<file path="config.mk">
export PLATFORM = asap7
export DESIGN_NAME = uu_acmac_rx_buf_wr
export DESIGN_NICKNAME = d
export VERILOG_FILES = /design/src/rtl/uu_acmac_rx_buf_wr.sv
export SDC_FILE = /design/constraint.sdc
export NUM_CORES = 1
export LEC_CHECK = 0
export ABC_AREA = 1
export ABC_CLOCK_PERIOD_IN_PS = 270
export BUFFER_PORTS_ARGS = -buffer_cell BUFx2_ASAP7_75t_R
export CORE_MARGIN = 1.5
export CORE_UTILIZATION = 49
export CORNER = TC
export CTS_CLUSTER_DIAMETER = 8
export DETAILED_ROUTE_END_ITERATION = 6
export PLACE_DENSITY = 0.78
export SYNTH_ARGS = -nofsm -noshare
export SYNTH_HDL_FRONTEND = slang
export SYNTH_SLANG_ARGS = --single-unit
export TNS_END_PERCENT = 100
</file>
<file path="constraint.sdc">
# times in ps, capacitances in fF
create_clock -name clk -period 270 [get_ports clk]
set_input_delay 13.5 -clock clk [delete_from_list [all_inputs] [get_ports clk]]
set_output_delay 13.5 -clock clk [all_outputs]
set_load 2 [all_outputs]
</file>
<file path="src/rtl/uu_acmac_rx_buf_wr.sv">
// uu_acmac_rx_buf_wr
// Receive-side frame writer in front of the single-port RX frame memory.
// It writes each incoming frame from address 0, publishes a one-frame
// descriptor (length, error), and while that descriptor is pending it lends
// the memory port to the consumer's read side.
//
// Ports
//   clk, rst_n                    clock, asynchronous active-low reset
//   in_valid/sof/eof/err/data     decrypted byte stream (cannot be stalled)
//   frame_rdy/len/err             descriptor of the held frame
//   frame_ack                     consumer releases the buffer
//   rd_en, rd_addr, rd_data       consumer read port (honoured while frame_rdy)
//   drop_cnt                      saturating count of discarded frames
//   mem_rx_in_*                   registered memory port, write or read
//   mem_rx_out_data               memory read data
//
// state | meaning
// IDLE  | waiting for a start-of-frame byte
// RECV  | writing frame bytes, r_cnt = bytes written so far
// DROP  | oversize frame, discarding bytes until eof
// HOLD  | complete frame in memory, descriptor valid, consumer owns the port
module uu_acmac_rx_buf_wr #(
  parameter int MAX_LEN = 1536
) (
  input  logic        clk,
  input  logic        rst_n,
  input  logic        in_valid,
  input  logic        in_sof,
  input  logic        in_eof,
  input  logic        in_err,
  input  logic [7:0]  in_data,
  output logic        frame_rdy,
  output logic [11:0] frame_len,
  output logic        frame_err,
  input  logic        frame_ack,
  input  logic        rd_en,
  input  logic [11:0] rd_addr,
  output logic [7:0]  rd_data,
  output logic [7:0]  drop_cnt,
  output logic        mem_rx_in_en,
  output logic        mem_rx_in_wen,
  output logic [11:0] mem_rx_in_addr,
  output logic [7:0]  mem_rx_in_data,
  input  logic [7:0]  mem_rx_out_data
);

  typedef enum logic [1:0] {S_IDLE, S_RECV, S_DROP, S_HOLD} state_t;

  localparam logic [11:0] L_MAX = 12'(MAX_LEN);

  state_t      r_state;
  logic [11:0] r_cnt;
  logic [11:0] r_len;
  logic        r_err;
  logic [7:0]  r_drop;
  logic        r_mem_en;
  logic        r_mem_wen;
  logic [11:0] r_mem_addr;
  logic [7:0]  r_mem_data;
  logic        r_rd_vld;

  state_t      w_nxt;
  logic [11:0] w_cnt_nxt;
  logic [11:0] w_len_nxt;
  logic        w_err_nxt;
  logic        w_drop;
  logic        w_start;
  logic        w_wr;
  logic [11:0] w_wr_addr;
  logic        w_hold_rd;

  always_comb begin
    w_nxt     = r_state;
    w_cnt_nxt = r_cnt;
    w_len_nxt = r_len;
    w_err_nxt = r_err;
    w_drop    = 1'b0;
    w_start   = 1'b0;
    w_wr      = 1'b0;
    w_wr_addr = '0;
    case (r_state)
      S_IDLE: begin
        if (in_valid && in_sof) w_start = 1'b1;
      end
      S_RECV: begin
        if (in_valid) begin
          if (in_sof) begin
            // new sof aborts the partial frame and restarts at address 0
            w_drop  = 1'b1;
            w_start = 1'b1;
          end else if (r_cnt < L_MAX) begin
            w_wr      = 1'b1;
            w_wr_addr = r_cnt;
            w_cnt_nxt = r_cnt + 12'd1;
            if (in_eof) begin
              w_nxt     = S_HOLD;
              w_len_nxt = r_cnt + 12'd1;
              w_err_nxt = in_err;
            end
          end else begin
            // buffer already full: this byte makes the frame oversize
            w_drop = 1'b1;
            w_nxt  = in_eof ? S_IDLE : S_DROP;
          end
        end
      end
      S_DROP: begin
        if (in_valid && in_sof)      w_start = 1'b1;
        else if (in_valid && in_eof) w_nxt   = S_IDLE;
      end
      S_HOLD: begin
        if (in_valid && in_sof) w_drop = 1'b1;
        if (frame_ack)          w_nxt  = S_IDLE;
      end
      default: w_nxt = S_IDLE;
    endcase

    if (w_start) begin
      w_wr      = 1'b1;
      w_wr_addr = '0;
      w_cnt_nxt = 12'd1;
      if (in_eof) begin
        w_nxt     = S_HOLD;
        w_len_nxt = 12'd1;
        w_err_nxt = in_err;
      end else begin
        w_nxt = S_RECV;
      end
    end
  end

  // The ack cycle already hands the port back to the writer so a read cannot
  // collide with a write from a sof accepted right after IDLE re-entry.
  assign w_hold_rd = (r_state == S_HOLD) && !frame_ack;

  always_ff @(posedge clk or negedge rst_n) begin
    if (!rst_n) begin
      r_state    <= S_IDLE;
      r_cnt      <= '0;
      r_len      <= '0;
      r_err      <= 1'b0;
      r_drop     <= '0;
      r_mem_en   <= 1'b0;
      r_mem_wen  <= 1'b0;
      r_mem_addr <= '0;
      r_mem_data <= '0;
      r_rd_vld   <= 1'b0;
    end else begin
      r_state <= w_nxt;
      r_cnt   <= w_cnt_nxt;
      r_len   <= w_len_nxt;
      r_err   <= w_err_nxt;
      if (w_drop && (r_drop != 8'hFF)) r_drop <= r_drop + 8'd1;
      if (w_hold_rd) begin
        r_mem_en   <= rd_en;
        r_mem_wen  <= 1'b0;
        r_mem_addr <= rd_addr;
        r_mem_data <= '0;
      end else begin
        r_mem_en   <= w_wr;
        r_mem_wen  <= w_wr;
        r_mem_addr <= w_wr_addr;
        r_mem_data <= w_wr ? in_data : 8'h00;
      end
      // memory data is valid the cycle after a read reaches the memory
      r_rd_vld <= r_mem_en && !r_mem_wen;
    end
  end

  assign frame_rdy       = (r_state == S_HOLD);
  assign frame_len       = r_len;
  assign frame_err       = r_err;
  assign drop_cnt        = r_drop;
  assign mem_rx_in_en    = r_mem_en;
  assign mem_rx_in_wen   = r_mem_wen;
  assign mem_rx_in_addr  = r_mem_addr;
  assign mem_rx_in_data  = r_mem_data;
  assign rd_data         = r_rd_vld ? mem_rx_out_data : 8'h00;

endmodule

</file>
<file path="asap7_excerpts/config.mk">
# From asap7/config.mk (excerpt)
# A value set with ?= is a default, which the design's own settings replace.
export DONT_USE_CELLS          = *x1p*_ASAP7* *xp*_ASAP7*
export DONT_USE_CELLS          += SDF* ICG*
export PLACE_DENSITY ?= 0.60
export MIN_ROUTING_LAYER       ?= M2
export MIN_CLK_ROUTING_LAYER   ?= M4
export MAX_ROUTING_LAYER       ?= M7
</file>
<file path="asap7_excerpts/tech.lef">
# From asap7/lef/asap7_tech_1x_201209.lef (excerpt)
LAYER M1
  TYPE ROUTING ;
  DIRECTION VERTICAL ;
  PITCH 0.036 ;
  WIDTH 0.018 ;
END M1
LAYER M2
  TYPE ROUTING ;
  DIRECTION HORIZONTAL ;
  WIDTH 0.018 ;
  PITCH 0.045 0.036 ;
END M2
LAYER M3
  TYPE ROUTING ;
  DIRECTION VERTICAL ;
  PITCH 0.036 ;
  WIDTH 0.018 ;
END M3
LAYER M4
  TYPE ROUTING ;
  DIRECTION HORIZONTAL ;
  PITCH 0.048 ;
  WIDTH 0.024 ;
END M4
LAYER M5
  TYPE ROUTING ;
  DIRECTION VERTICAL ;
  PITCH 0.048 ;
  WIDTH 0.024 ;
END M5
LAYER M6
  TYPE ROUTING ;
  DIRECTION HORIZONTAL ;
  PITCH 0.064 ;
  WIDTH 0.032 ;
END M6
LAYER M7
  TYPE ROUTING ;
  DIRECTION VERTICAL ;
  PITCH 0.064 ;
  WIDTH 0.032 ;
  TYPE ROUTING ;
  DIRECTION VERTICAL ;
END M7
# From asap7/lef/asap7sc7p5t_28_R_1x_220121a.lef (excerpt)
SITE asap7sc7p5t
  CLASS CORE ;
  SIZE 0.054 BY 0.270 ;
END asap7sc7p5t
</file>
<file path="asap7_excerpts/setRC.tcl">
# From asap7/setRC.tcl (excerpt)
# Resistance in kohm and capacitance in fF, per um of wire. Final timing uses extracted values instead.
set_layer_rc -layer M2 -resistance 4.62311E-02 -capacitance 1.84542E-01
set_layer_rc -layer M3 -resistance 3.63251E-02 -capacitance 1.53955E-01
set_layer_rc -layer M4 -resistance 2.03083E-02 -capacitance 1.89434E-01
set_layer_rc -layer M5 -resistance 1.93005E-02 -capacitance 1.71593E-01
set_layer_rc -layer M6 -resistance 1.18619E-02 -capacitance 1.76146E-01
set_layer_rc -layer M7 -resistance 1.25311E-02 -capacitance 1.47030E-01
set_wire_rc -signal -resistance 3.23151E-02 -capacitance 1.73323E-01
set_wire_rc -clock -resistance 5.13971E-02 -capacitance 1.44549E-01
</file>
<file path="asap7_excerpts/cells.lib">
/* Parts of the Liberty data used for synthesis and timing (excerpt, values as in the source).
   Cells: for some kinds of gate, the type with the most total area after synthesis (run 1). It also
   covers part of the worst setup path after layout (run 1). Delay tables are given for some arcs of
   that path, cut to the rows and columns near its slews and loads. Of an arc's conditions, only
   those that set its delay on the path are kept. Units and nominal conditions, the same in each
   file, are given once. Other cells, attributes and tables are omitted. */
/* asap7/lib/NLDM/asap7sc7p5t_AO_RVT_TT_nldm_211120.lib.gz */
library (asap7sc7p5t_AO_RVT_TT_nldm_211120) {
  delay_model : table_lookup;
  capacitive_load_unit (1,ff);
  leakage_power_unit : "1pW";
  time_unit : "1ps";
  voltage_unit : "1V";
  input_threshold_pct_fall : 50;
  input_threshold_pct_rise : 50;
  nom_temperature : 25;
  nom_voltage : 0.7;
  output_threshold_pct_fall : 50;
  output_threshold_pct_rise : 50;
  slew_lower_threshold_pct_fall : 10;
  slew_lower_threshold_pct_rise : 10;
  slew_upper_threshold_pct_fall : 90;
  slew_upper_threshold_pct_rise : 90;
  operating_conditions (PVT_0P7V_25C) {
    process : 1;
    temperature : 25;
    voltage : 0.7;
  }
  lu_table_template (delay_template_7x7_x1) {
    variable_1 : input_net_transition;
    variable_2 : total_output_net_capacitance;
  }
  cell (AOI22x1_ASAP7_75t_R) {
    area : 0.1458;
    pin (Y) {
      direction : output;
      function : "(!A1 * !B1) + (!A1 * !B2) + (!A2 * !B1) + (!A2 * !B2)";
      max_capacitance : 46.08;
      timing () {
        related_pin : "B2";
        timing_sense : negative_unate;
        timing_type : combinational;
        when : "(!A1 * A2 * B1)";
        cell_rise (delay_template_7x7_x1) {
          index_1 ("10, 20, 40, 80");
          index_2 ("0.72, 1.44, 2.88");
          values ( \
            "13.3971, 16.3207, 22.0386", \
            "15.877, 18.8783, 24.6317", \
            "19.5424, 23.0954, 29.6523", \
            "24.7335, 29.2888, 37.1477" \
          );
        }
      }
    }
    pin (A1) {
      direction : input;
      capacitance : 1.07125;
    }
    pin (A2) {
      direction : input;
      capacitance : 1.20547;
    }
    pin (B1) {
      direction : input;
      capacitance : 0.977455;
    }
    pin (B2) {
      direction : input;
      capacitance : 1.12135;
    }
  }
}
/* asap7/lib/NLDM/asap7sc7p5t_INVBUF_RVT_TT_nldm_220122.lib.gz */
library (asap7sc7p5t_INVBUF_RVT_TT_nldm_211120) {
  lu_table_template (delay_template_7x7_x1) {
    variable_1 : input_net_transition;
    variable_2 : total_output_net_capacitance;
  }
  cell (BUFx3_ASAP7_75t_R) {
    area : 0.08748;
    pin (Y) {
      direction : output;
      function : "A";
      max_capacitance : 92.16;
      timing () {
        related_pin : "A";
        timing_sense : positive_unate;
        timing_type : combinational;
        cell_rise (delay_template_7x7_x1) {
          index_1 ("10, 20, 40");
          index_2 ("5.76, 11.52");
          values ( \
            "23.7218, 31.6066", \
            "26.961, 34.7612", \
            "32.3295, 40.228" \
          );
        }
      }
    }
    pin (A) {
      direction : input;
      capacitance : 0.62959;
    }
  }
  cell (INVx1_ASAP7_75t_R) {
    area : 0.04374;
    leakage_power () {
      value : 51.1588;
    }
    pin (Y) {
      direction : output;
      function : "!A";
      max_capacitance : 46.08;
    }
    pin (A) {
      direction : input;
      capacitance : 0.619928;
    }
  }
}
/* asap7/lib/NLDM/asap7sc7p5t_OA_RVT_TT_nldm_211120.lib.gz */
library (asap7sc7p5t_OA_RVT_TT_nldm_211120) {
  cell (OAI21x1_ASAP7_75t_R) {
    area : 0.11664;
    leakage_power () {
      value : 140.085;
    }
    pin (Y) {
      direction : output;
      function : "(!A1 * !A2) + (!B)";
      max_capacitance : 46.08;
    }
    pin (A1) {
      direction : input;
      capacitance : 1.1124;
    }
    pin (A2) {
      direction : input;
      capacitance : 0.952497;
    }
    pin (B) {
      direction : input;
      capacitance : 1.25069;
    }
  }
}
/* asap7/lib/NLDM/asap7sc7p5t_SEQ_RVT_TT_nldm_220123.lib */
library (asap7sc7p5t_SEQ_RVT_TT_nldm_220123) {
  lu_table_template (delay_template_7x7) {
    variable_1 : input_net_transition;
    variable_2 : total_output_net_capacitance;
  }
  cell (DFFASRHQNx1_ASAP7_75t_R) {
    area : 0.37908;
    leakage_power () {
      value : 288.555;
    }
    pin (QN) {
      direction : output;
      function : "IQN";
      max_capacitance : 46.08;
      timing () {
        related_pin : "CLK";
        timing_sense : non_unate;
        timing_type : rising_edge;
        cell_fall (delay_template_7x7) {
          index_1 ("20, 40");
          index_2 ("0.72, 1.44, 2.88");
          values ( \
            "57.3852, 63.2169, 72.3062", \
            "63.0432, 68.8819, 77.9739" \
          );
        }
      }
    }
    pin (CLK) {
      direction : input;
      capacitance : 0.462899;
    }
    pin (D) {
      direction : input;
      capacitance : 0.561679;
    }
    pin (RESETN) {
      direction : input;
      capacitance : 0.73979;
    }
    pin (SETN) {
      direction : input;
      capacitance : 1.07945;
    }
    ff (IQN,IQNN) {
      clear : "!SETN";
      clocked_on : "CLK";
      next_state : "!D";
      preset : "!RESETN";
    }
  }
}
/* asap7/lib/NLDM/asap7sc7p5t_SIMPLE_RVT_TT_nldm_211120.lib.gz */
library (asap7sc7p5t_SIMPLE_RVT_TT_nldm_211120) {
  lu_table_template (delay_template_7x7_x1) {
    variable_1 : input_net_transition;
    variable_2 : total_output_net_capacitance;
  }
  cell (NAND2x1_ASAP7_75t_R) {
    area : 0.08748;
    leakage_power () {
      value : 91.2355;
    }
    pin (Y) {
      direction : output;
      function : "(!A) + (!B)";
      max_capacitance : 46.08;
    }
    pin (A) {
      direction : input;
      capacitance : 0.990183;
    }
    pin (B) {
      direction : input;
      capacitance : 0.990331;
    }
  }
  cell (NAND2x2_ASAP7_75t_R) {
    area : 0.1458;
    pin (Y) {
      direction : output;
      function : "(!A) + (!B)";
      max_capacitance : 92.16;
      timing () {
        related_pin : "A";
        timing_sense : negative_unate;
        timing_type : combinational;
        cell_rise (delay_template_7x7_x1) {
          index_1 ("20, 40");
          index_2 ("1.44, 2.88");
          values ( \
            "15.6461, 18.69", \
            "21.1904, 25.2834" \
          );
        }
      }
    }
    pin (A) {
      direction : input;
      capacitance : 1.92205;
    }
    pin (B) {
      direction : input;
      capacitance : 2.03952;
    }
  }
  cell (NOR2x1_ASAP7_75t_R) {
    area : 0.08748;
    leakage_power () {
      value : 82.0628;
    }
    pin (Y) {
      direction : output;
      function : "(!A * !B)";
      max_capacitance : 46.08;
      timing () {
        related_pin : "B";
        timing_sense : negative_unate;
        timing_type : combinational;
        cell_fall (delay_template_7x7_x1) {
          index_1 ("20, 40");
          index_2 ("1.44, 2.88, 5.76");
          values ( \
            "14.8341, 19.867, 29.299", \
            "19.5744, 26.2043, 36.3938" \
          );
        }
      }
    }
    pin (A) {
      direction : input;
      capacitance : 1.00136;
    }
    pin (B) {
      direction : input;
      capacitance : 1.01718;
    }
  }
}
</file>
# Word-level counts from Yosys, hierarchy flattened
# Index checks and enable logic that the tools add are counted.
# word_totals
regBits	58
latchBits	0
ramBits	0
romBits	0
input_bits	36
out_inout_bits	52
n_memories	0
# op_classes
n_addsub	2
multipliers	0
div	0
magnitude_cmp	1
n_eq_ne	11
n_shift	0
n_mux	54
bitwise_logic	0
reduce_logical	15
# op_table
cell	count
$mux W12	18
$mux W8	3
$mux W1	20
$mux W2	10
$add A12 B1 Y12 const B	1
$lt A12 B11 Y1 const B	1
$ne A3 B3 Y1 const B	4
$add A8 B1 Y8 const B	1
$ne A8 B8 Y1 const B	1
$reduce_and A7 Y1	1
$pmux W2 S3	1
$reduce_bool A2 Y1	3
$logic_and A1 B1 Y1	5
$eq A2 B2 Y1 const B	2
$ne A4 B4 Y1 const B	1
$pmux W1 S2	2
$reduce_and A4 Y1	1
$reduce_bool A4 Y1	1
$ne A3 B1 Y1 const B	1
$eq A2 B1 Y1 const B	1
$logic_not A1 Y1	2
$logic_not A2 Y1	1
$ne A2 B1 Y1 const B	1
$reduce_or A2 Y1	1

# Logic depth before layout (Yosys ltp)
# Gate-level depths: netlist (run 1).
# depth
ltp_word	8
depth_mapped	8
ltp_nobuf	7

# Worst setup path after synthesis (run 1)
# No wires, ideal clock.
# synth_timing
path_kind	register to register
startpoint	reg r_cnt[9]
endpoint	reg r_cnt[8]
setup_ps	28.6
arrival_time_ps	242.2
setup_slack_ps	-0.8
path_stages_with_launch	9
path_buffers	1
cell_sequence	DFFASRHQNx1 > OAI21x1 > NOR2x2 > NAND2x2 > NAND2x2 > INVx3 > BUFx6f > NAND2x1 > OAI21x1
# synth_between
elab_chain_len	3
# synth_lines
item	line	rtl
from (decl)	52	logic [11:0] r_cnt;
from (signal assigned)	150	r_cnt <= w_cnt_nxt;
$lt A12 B11 Y1	91	end else if (r_cnt < L_MAX) begin
$reduce_bool A2 Y1 (no source line)	--	
$reduce_and A4 Y1 (no source line)	--	
# No other way between the ends.
# A chain may end at the register's enable or synchronous reset.

# Final worst setup path (run 1)
# layout_timing
startpoint	reg r_cnt[10]
endpoint	reg r_len[0] (netlist: frame_len[0])
# layout_between
elab_chain_len	7
# layout_lines
item	line	rtl
$lt A12 B11 Y1 (*)	91	
$mux W12 (*)	91	
$mux W12 (*)	87	if (in_sof) begin
$mux W12 (*)	86	if (in_valid) begin
$mux W12 (*)	81	case (r_state)
$mux W12	122	if (in_eof) begin
$mux W12 (*)	118	if (w_start) begin
named net w_len_nxt[0]	64	logic [11:0] w_len_nxt;
to (signal assigned)	151	r_len <= w_len_nxt;
to (decl)	53	logic [11:0] r_len;
# The timed path passes the listed nets; every way through them passes the cells marked *.

# Cells and area after synthesis (run 1), for the excerpt's cell types
# synth_cell_usage
cell_type	count	total_area_um2
DFFASRHQNx1	58	21.987
INVx1	77	3.368
NOR2x1	33	2.887
NAND2x1	25	2.187
OAI21x1	18	2.100
NAND2x2	4	0.583
AOI22x1	3	0.437
BUFx3	1	0.087
other types (23)	91	10.425
total	310	44.061

# Cell delays on the worst setup path of the routed design (run 1)
# Extracted parasitics: loads include the wires, and delays are computed at the effective capacitance, not at the whole load.
# layout_path_start
path_kind	register to register
launch_clk_at_ps	61.8
# layout_path_arcs
cell_type	arc	edge_in_out	wire_delay_in_ps	input_slew_ps	load_fF	arc_delay_ps	t_out_ps
DFFASRHQNx1	CLK -> QN	rise -> fall	0.0	33.6	1.99	70.5	132.3
OAI21x1	A1 -> Y	fall -> rise	0.1	32.4	3.97	31.9	164.3
NOR2x2	A -> Y	rise -> fall	0.5	45.0	3.35	23.8	188.6
NAND2x2	A -> Y	fall -> rise	0.3	24.5	2.77	19.8	208.7
BUFx3	A -> Y	rise -> rise	0.1	21.6	9.94	32.5	241.3
NOR2x1	B -> Y	rise -> fall	0.3	34.9	3.94	28.1	269.8
AOI22x1	B2 -> Y	fall -> rise	0.3	34.7	0.61	18.0	288.1
BUFx2	A -> Y	rise -> rise	0.0	20.8	0.77	20.9	309.0
# layout_path_end
arrival_time_ps	309.1
required_ps	314.4
setup_slack_ps	5.2

==> results.py, run 1 <==
metrics = {
    "status": {
        "status": "finished, final reports clean",
    },
    "synthesis": {
        "netlist_area_um2": 44.1,
        "synthArstFlopShare": 1.00,
        "ys_warn_count": 1,
        "ys_seq_area_frac": 0.499,
        "syn_area_per_cell_um2": 0.142,
        "synth.distinct_cells": 31,
        "synth_ff_type": "DFFASRHQNx1",
        "ys_ff_latch": 58,
        "synthCells": 310,
    },
    "worst_setup_path": {
        "worstReg2RegStart": "r_cnt[10]",
        "crit_path_start": "r_cnt[10]",
        "criticalPathCategory": "reg2reg",
        "critical_path_buf_inv_count": 2,
        "required_ps": 314,
        "cp_slowest_cell": "DFFASRHQNx1",
        "cpPeakStageDelay_ps": 70,
        "critPathMaxFanout": 8,
        "r2r-end": "frame_len[0]",
        "rrSetupSlack_ps": 5,
        "start_kind": "register",
        "cp_num_cells": 7,
        "arrival_ps": 309,
        "reg2reg_depth": 7,
        "cp-end-kind": "register",
        "cp_top_family": "simple AND/OR/NAND/NOR gates",
        "crit_end": "frame_len[0]",
        "crit_path_cell_trace": "OAI21x1, NOR2x2, NAND2x2, BUFx3, NOR2x1, AOI22x1, BUFx2",
    },
    "global_route": {
        "grt_first_pass_wirelength_um": 1580,
        "grt_pass1_vias": 3386,
        "overflow": 0,
        "grt_max_degree": 31,
        "grtUsageTotal": 0.0790,
    },
    "clock_tree": {
        "cts_htree_levels": 3,
        "cts.sinks": 58,
        "cts_resized": 0,
        "clk_path_buf_depth": 2,
        "clk_latency_ps": 62,
        "clk_pin_slew_ps": 34,
        "cts_made_buffers": 9,
        "cts_root_buf": "BUFx2",
        "cts_tree": "built",
    },
    "final_layout": {
        "drive_above_1_share": 0.430,
        "layout.cells.non_filler": 621,
        "final_cell_mix": "BUFx2, INVx1, DFFASRHQNx1, TIEHIx1, NOR2x1",
        "area_delta_synth_final_pct": 42.7,
        "finalInstanceArea_um2": 62.9,
        "nNetsFinal": 585,
        "diodes": 0,
        "final_common_cell": "BUFx2",
    },
    "route": {
        "vias_per_cell": 5.56,
        "drt-pass1-iter-count": 3,
        "drtAntennaViolNets": 0,
        "drc": 0,
        "wl_um": 996,
        "num_vias": 3454,
        "drtIter0Drc": 59,
        "drt-wirelength-per-cell_um": 1.60,
    },
    "job": {
        "cap_viol_max_count": 0,
    },
    "power_and_ir_drop": {
        "vdd_drop_max_mv": 4.17,
        "power.density_nw_per_um2": 14000,
        "cellLeakagePower_nw": 46.3,
    },
    "timing": {
        "slew-limit-headroom": 0.617,
        "timing.fmax_ghz": 3.78,
        "min_period_over_period": 0.981,
        "finClkSkew_ps": 6.42,
        "worst_pin_slew_ps": 123,
        "fin_crit_ps": 265,
        "slew_violations": 0,
        "rsz0062_at_grt": "true",
        "setup_viol": 0,
        "hold_violations": 0,
    },
    "worst_hold_path": {
        "hold_class": "in2reg",
        "min_from": "in_valid",
        "whs_path_depth": 6,
    },
    "die": {
        "chipWidth_um": 12.5,
        "die_h_um": 12.5,
        "start_util": 0.508,
        "rows": 34,
        "coreArea_um2": 86.8,
        "die-area_um2": 156,
        "io_pins": 88,
    },
    "place": {
        "hpwl_um": 720,
        "portBuffers": 87,
        "place.gp.congestion": 0.529,
        "dpl-instance-area_um2": 55.8,
        "dp_cells": 530,
    },
}
-- synthesized netlist by cell type (3+ instances only) --
cell type	n	area, um2
BUFx2	4	0.292
AND2x2	18	1.57
NOR2x1	33	2.89
DFFASRHQNx1	58	22.0
AOI22x1	3	0.437
NAND2x1	25	2.19
AOI21x1	12	1.40
AO21x1	9	0.787
XOR2x2	8	1.28
INVx1	77	3.37
OAI21x1	18	2.10
NAND3x1	4	0.642
NAND2x2	4	0.583
NOR2x2	3	0.437
NOR3x1	4	0.642
AO32x1	10	1.17
-- worst min path at each step --
stage	to	slack, ps
finish	r_state[0]	3
global route	r_state[0]	2
CTS	mem_rx_in_addr[1]	0.2
detailed placement	mem_rx_in_addr[11]	34
global placement	mem_rx_in_addr[11]	34
floorplan	drop_cnt[0]	-8
-- tightest hold or removal path: cells and delay by family --
kind / cells / cell delay, ps
buf+inv: 3 / 38
compound gates: 3 / 30
-- cell type report --
type                    instances  area, um2
fillers                       446       23.9
flip-flops and latches         58       22.0
well taps                      68       1.98
repair buffers                178       13.3
multi-input cells             165       18.0
inverters                      79       3.50
tie cells                      58       2.54
clock buffers                  12       1.24
clock inverters                 3      0.248
-- power breakdown --
group	switching, mW	leakage [nW]	internal [mW]
sequential	0.0411	8.98	0.262
combinational	0.223	35.6	0.178
clock	0.0960	1.75	0.0814
-- flip-flops by register name (all words and copies together), names as in the netlist --
register,cells
mem_rx_in_en,1
drop_cnt,8
r_rd_vld,1
frame_len,12
r_state,2
mem_rx_in_addr,12
mem_rx_in_wen,1
mem_rx_in_data,8
r_cnt,12
frame_err,1
-- what timing repair did --
action | 4_1_cts | 5_1_grt
setup buffers | 0 | 2
hold buffers | 65 | 9
setup endpoints to repair | 0 | 5
hold endpoints to repair | 54 | 9
-- cell families (layout without fill, tap and decap cells) --
kind of cell    Yosys count  count (layout)  synth area share
simple gates             97              97             0.218
xor+xnor                  8               8            0.0291
buf+inv                  86             272            0.0946
other cells               1              58          0.000993
flops                    58              58             0.499
compound gates           60              60             0.158
-- per-stage QoR --
stage	TNS [ps]	utilization	hold WS (ps)	setup slack (ps)	total power, mW
floorplan	0	-	-7.66	0.0795	0.581
global placement	0	0.643	33.9	17.0	0.682
detailed placement	0	0.643	34.0	9.53	0.686
CTS	0	0.715	0.246	6.87	0.881
global route	-0.202	0.725	2.16	-0.165	0.917
finish	0	0.725	3.40	5.25	0.882
-- metal layers --
metal,track usage,share of wire,routed length [um]
M3,0.159,0.49,490
M6,0,0,0
M4,0.0297,0.11,106
M5,0.0284,0.050,50
M7,0,0,0
M2,0.170,0.35,348
No activity file was read; power rests on OpenSTA's default activity.
==> run 2, diff against run 1 <==
CORE_UTILIZATION = 50   (was 49)
CTS_BUF_LIST = BUFx8_ASAP7_75t_R   (was unset)
PLACE_DENSITY = 0.8   (was 0.78)
==> run 2 against run 1 <==
  * Largest cell class unchanged
  * Hold slack got worse by 2.1 ps
  * Worst setup slack better by 2.9 ps
  * Clock power increased by 31%
  * Critical endpoint is now r_state[1]
==> results.py, run 2 (same netlist as run 1, synthesis figures left out) <==
metrics = {
    "route": {
        "dr_wl_m3_um": 441,
        "num_vias": 3364,
        "routedLengthm2_um": 360,
        "wl_um": 933,
        "drc": 0,
        "dr_wl_m4_um": 83,
        "vias_per_cell": 5.63,
        "drtAntennaViolNets": 0,
        "drtIter0Drc": 34,
        "drt-pass1-iter-count": 4,
        "drt-wirelength-per-cell_um": 1.56,
    },
    "worst_setup_path": {
        "reg2reg_depth": 8,
        "cp-end-kind": "register",
        "critPathMaxFanout": 6,
        "arrival_ps": 297,
        "start_kind": "register",
        "rrSetupSlack_ps": 8,
        "worstReg2RegStart": "r_state[1]",
        "r2r-end": "r_state[1]",
        "required_ps": 305,
        "criticalPathCategory": "reg2reg",
    },
    "timing": {
        "worst_pin_slew_ps": 204,
        "slew-limit-headroom": 0.362,
        "timing.fmax_ghz": 3.82,
        "finClkSkew_ps": 2.45,
        "rsz0062_at_grt": "false",
        "fin_crit_ps": 262,
        "hold_violations": 0,
        "min_period_over_period": 0.970,
        "fin_setup_tns_ps": 0,
        "setup_viol": 0,
        "slew_violations": 0,
    },
    "global_route": {
        "grt_pass1_vias": 3265,
        "grt.busiest_layer": "M2",
        "gr-usage-m3": 0.154,
        "use_m4": 0.0228,
        "overflow": 0,
        "grt_max_degree": 59,
        "grt_util_m2": 0.172,
        "grtUsageTotal": 0.0770,
        "grt_first_pass_wirelength_um": 1530,
    },
    "final_layout": {
        "diodes": 0,
        "drive_above_1_share": 0.403,
        "nNetsFinal": 560,
        "final_common_cell": "BUFx2",
        "fill_cells": 440,
        "area_delta_synth_final_pct": 40.0,
        "layout.cells.non_filler": 597,
        "post-route-util": 0.719,
        "finalInstanceArea_um2": 61.7,
        "final_cell_mix": "BUFx2, INVx1, DFFASRHQNx1, TIEHIx1, NOR2x1",
    },
    "place": {
        "portBuffers": 87,
        "hpwl_um": 731,
        "dpl-instance-area_um2": 56.1,
        "dp_cells": 534,
        "place.gp.congestion": 0.518,
    },
    "die": {
        "io_pins": 88,
        "die_h_um": 12.4,
        "start_util": 0.514,
        "chipWidth_um": 12.4,
        "die-area_um2": 153,
        "coreArea_um2": 85.8,
        "rows": 34,
    },
    "power_and_ir_drop": {
        "cellLeakagePower_nw": 45.3,
        "vdd_drop_max_mv": 4.37,
        "total_power_mw": 0.923,
        "power.density_nw_per_um2": 15000,
    },
    "worst_hold_path": {
        "whs_path_depth": 3,
        "min_from": "rd_en",
        "hold_class": "in2reg",
        "holdPathEnd": "mem_rx_in_en",
    },
    "clock_tree": {
        "clk_pin_slew_ps": 14,
        "cts_tree": "built",
        "cts_resized": 0,
        "cts_htree_levels": 3,
        "hold_buffers": 45,
        "cts.sinks": 58,
        "cts_root_buf": "BUFx8",
        "clk_path_buf_depth": 2,
        "cts_setup_buffers": 0,
        "cts_made_buffers": 9,
        "clk_latency_ps": 52,
    },
    "status": {
        "status": "finished, final reports clean",
    },
    "job": {
        "cap_viol_max_count": 0,
    },
}
run 2: worst max-delay path: stages (launching register included):
cell and delay [ps]:
DFFASRHQNx1 79, NOR2x2 29, INVx1 25, NAND2x2 15, BUFx3 26, NAND2x1 14, OAI21x1 17, OR2x2 27
OAI21x1 11
run 2: how the worst max path moves through the flow:
stage / start / to / slack, ps / cells after the start
after floorplan: r_cnt[10] / frame_len[10] / 0.08 / 8
after global placement: r_state[1] / r_state[1] / 13 / 8
after detailed placement: r_state[1] / r_state[1] / 9 / 8
after CTS: r_state[1] / drop_cnt[0] / 9 / 5
after global routing: r_state[1] / drop_cnt[0] / 0.9 / 5
final: r_state[1] / r_state[1] / 8 / 8
run 2: routing by layer:
layer  share of wire  vias to the layer above
M2              0.39                     1799
M5             0.050                        0
M1                 -                     1319
M3              0.47                      199
M4             0.089                       47
M6                 0                        0
M7                 0                        -
run 2: final cells by class:
class,instances,area [um2],share of cell area
Clock buffer,10,1.75,0.0284
Clock inverter,6,0.394,0.00638
Inverter,79,3.50,0.0567
Multi-Input combinational cell,165,18.0,0.292
Sequential cell,58,22.0,0.357
Tap cell,68,1.98,0.0322
Tie cell,58,2.54,0.0411
Timing Repair Buffer,153,11.5,0.186
run 2: stage by stage:
stage | worst slack [ps] | hold slack, ps
after floorplan | 0.0795 | -7.66
after global placement | 13.3 | 35.1
after detailed placement | 8.94 | 34.4
after CTS | 9.15 | 0.642
after global routing | 0.930 | 0.190
final | 8.14 | 1.30
run 2: power breakdown:
part	switching (mW)	internal (mW)
clock network	0.0998	0.132
logic	0.220	0.165
registers	0.0405	0.265
==> run 3, diff against run 2 <==
ABC_CLOCK_PERIOD_IN_PS = 330   (was 270)
CELL_PAD_IN_SITES_DETAIL_PLACEMENT = 1   (was unset)
CELL_PAD_IN_SITES_GLOBAL_PLACEMENT = 2   (was unset)
CORE_UTILIZATION = 39   (was 50)
PLACE_DENSITY = unset   (was 0.8)
PLACE_DENSITY_LB_ADDON = 0.1   (was unset)
clock period = 330 ps   (was 270 ps; I/O delays follow)
==> run 3 against run 2 <==
  * The run now ends with hold timing unresolved
  * Worst setup slack better by 30 ps
  * Utilization down 17 points
  * Flip-flop and latch count unchanged
  * Wire length up 5.0%
  * Clock-buffer cell count up 2
  * Clock power down 13%
  * Critical path depth down 2
  * Sequential power down 17%
  * Global-route usage down 0.93 points
  * Largest cell class unchanged
  * Largest power group unchanged
  * Highest routed layer unchanged
==> results.py, run 3 (same netlist as run 1, synthesis figures left out) <==
metrics = {
    "clock_tree": {
        "cts_htree_levels": 3,
        "clk_path_buf_depth": 2,
        "clk_pin_slew_ps": 14,
        "cts_setup_buffers": 0,
        "cts.sinks": 58,
        "cts_root_buf": "BUFx8",
        "cts_made_buffers": 9,
        "cts_tree": "built",
        "clk_latency_ps": 52,
    },
    "power_and_ir_drop": {
        "internal_power_mw": 0.465,
        "p_seq_frac": 0.337,
        "cellLeakagePower_nw": 41.4,
        "pwr-share-comb": 0.392,
        "swShare": 0.380,
        "p_clk_frac": 0.271,
        "vdd_drop_max_mv": 4.11,
        "power.density_nw_per_um2": 12700,
        "p_sw_mw": 0.286,
    },
    "worst_setup_path": {
        "crit_path_cell_trace": "OAI21x1, NOR2x2, INVx1, AOI21x1, AOI21x1, XOR2x2",
        "arrival_ps": 325,
        "start_kind": "register",
        "critPathMaxFanout": 12,
        "required_ps": 364,
        "cp_top_family": "compound AO/OA/AOI/OAI gates",
        "cp-end-kind": "register",
        "cpPeakStageDelay_ps": 75,
        "cp_slowest_cell": "DFFASRHQNx1",
        "critical_path_buf_inv_count": 1,
        "crit_path_frequent_cell": "AOI21x1",
        "criticalPathCategory": "reg2reg",
    },
    "timing": {
        "finClkSkew_ps": 2.65,
        "timing.fmax_ghz": 3.43,
        "rsz0062_at_grt": "false",
        "min_period_over_period": 0.884,
        "fin_setup_tns_ps": 0,
        "worst_pin_slew_ps": 305,
        "slew_violations": 0,
        "hold_violations": 5,
        "setup_viol": 0,
        "slew-limit-headroom": 0.0475,
        "fin_crit_ps": 292,
        "hold_ws_ps": -3.17,
    },
    "global_route": {
        "overflow": 0,
        "grt_first_pass_wirelength_um": 1560,
        "grtUsageTotal": 0.0677,
        "grt_pass1_vias": 3174,
        "grt_max_degree": 59,
    },
    "die": {
        "coreArea_um2": 109,
        "start_util": 0.406,
        "chipWidth_um": 13.6,
        "die_h_um": 13.6,
        "rows": 38,
        "die-area_um2": 186,
        "io_pins": 88,
    },
    "route": {
        "wl_um": 980,
        "drt-wirelength-per-cell_um": 1.71,
        "vias_per_cell": 5.57,
        "drt-pass1-iter-count": 4,
        "drtIter0Drc": 82,
        "drc": 0,
        "num_vias": 3187,
        "drtAntennaViolNets": 0,
    },
    "place": {
        "dp_cells": 526,
        "portBuffers": 87,
        "hpwl_um": 766,
        "place.gp.congestion": 0.516,
    },
    "final_layout": {
        "final_cell_mix": "BUFx2, INVx1, DFFASRHQNx1, TIEHIx1, NOR2x1",
        "diodes": 0,
        "drive_above_1_share": 0.357,
        "final_common_cell": "BUFx2",
        "nNetsFinal": 528,
        "layout.cells.non_filler": 572,
        "area_delta_synth_final_pct": 34.4,
    },
    "job": {
        "cap_viol_max_count": 0,
    },
    "status": {
        "status": "finished, violations left",
        "violations": "hold timing",
    },
    "worst_hold_path": {
        "hold_class": "in2async",
    },
}
[run 3: path summary, 6_finish.rpt]
path / from / slack [ps] / endpoint / cells past startpoint
min: rst_n / -3 / frame_len[10] / 1
max in group asynchronous: rst_n / 250 / drop_cnt[4] / 1
min in group clk: rd_addr[3] / 1 / mem_rx_in_addr[3] / 3
max reg2reg: r_cnt[10] / 38 / drop_cnt[0] / 6
max: r_cnt[10] / 38 / drop_cnt[0] / 6
min reg2reg: frame_len[6] / 57 / frame_len[6] / 1
[run 3: what timing repair did]
action,4_1_cts,5_1_grt
resized for setup,0,0
endpoints found under the hold margin,23,2
hold buffers,29,2
[run 3: metal layers]
metal / vias to the layer above / wire (um) / global-route usage / share of wire
M7: - / 0 / 0 / 0
M6: 0 / 0 / 0 / 0
M5: 0 / 62 / 0.0305 / 0.063
M4: 61 / 77 / 0.0240 / 0.079
M3: 164 / 469 / 0.134 / 0.48
M2: 1708 / 370 / 0.143 / 0.38
M1: 1254 / - / - / -
[run 3: area by class of cell]
cell class / count / area (um2)
clock buffers: 12 / 2.10
clock inverters: 3 / 0.175
fillers: 798 / 49.4
inverters: 79 / 3.50
multi-input cells: 165 / 17.9
flip-flops and latches: 58 / 22.0
well taps: 76 / 2.22
tie cells: 58 / 2.54
repair buffers: 121 / 8.86
[run 3: per-stage QoR]
stage / power (mW) / setup WS (ps) / cell area, um2 / hold slack, ps / util
after floorplan: 0.471 / 59.2 / 46.6 / -4.66 / -
after global placement: 0.547 / 44.9 / 54.7 / 37.5 / 0.504
after detailed placement: 0.550 / 37.8 / 54.7 / 37.6 / 0.504
after CTS: 0.759 / 37.1 / 59.1 / 0.113 / 0.544
after global routing: 0.786 / 25.3 / 59.2 / 0.144 / 0.546
final: 0.751 / 38.2 / 59.2 / -3.17 / 0.546
[run 3: power groups by stage]
stage | Clock [mW] | Sequential, mW | Combinational [mW]
2_1_floorplan | 0 | 0.249 | 0.223
3_3_place_gp | 0 | 0.256 | 0.290
3_5_place_dp | 0 | 0.258 | 0.293
4_1_cts | 0.205 | 0.254 | 0.300
5_1_grt | 0.213 | 0.257 | 0.315
6_report | 0.203 | 0.254 | 0.294
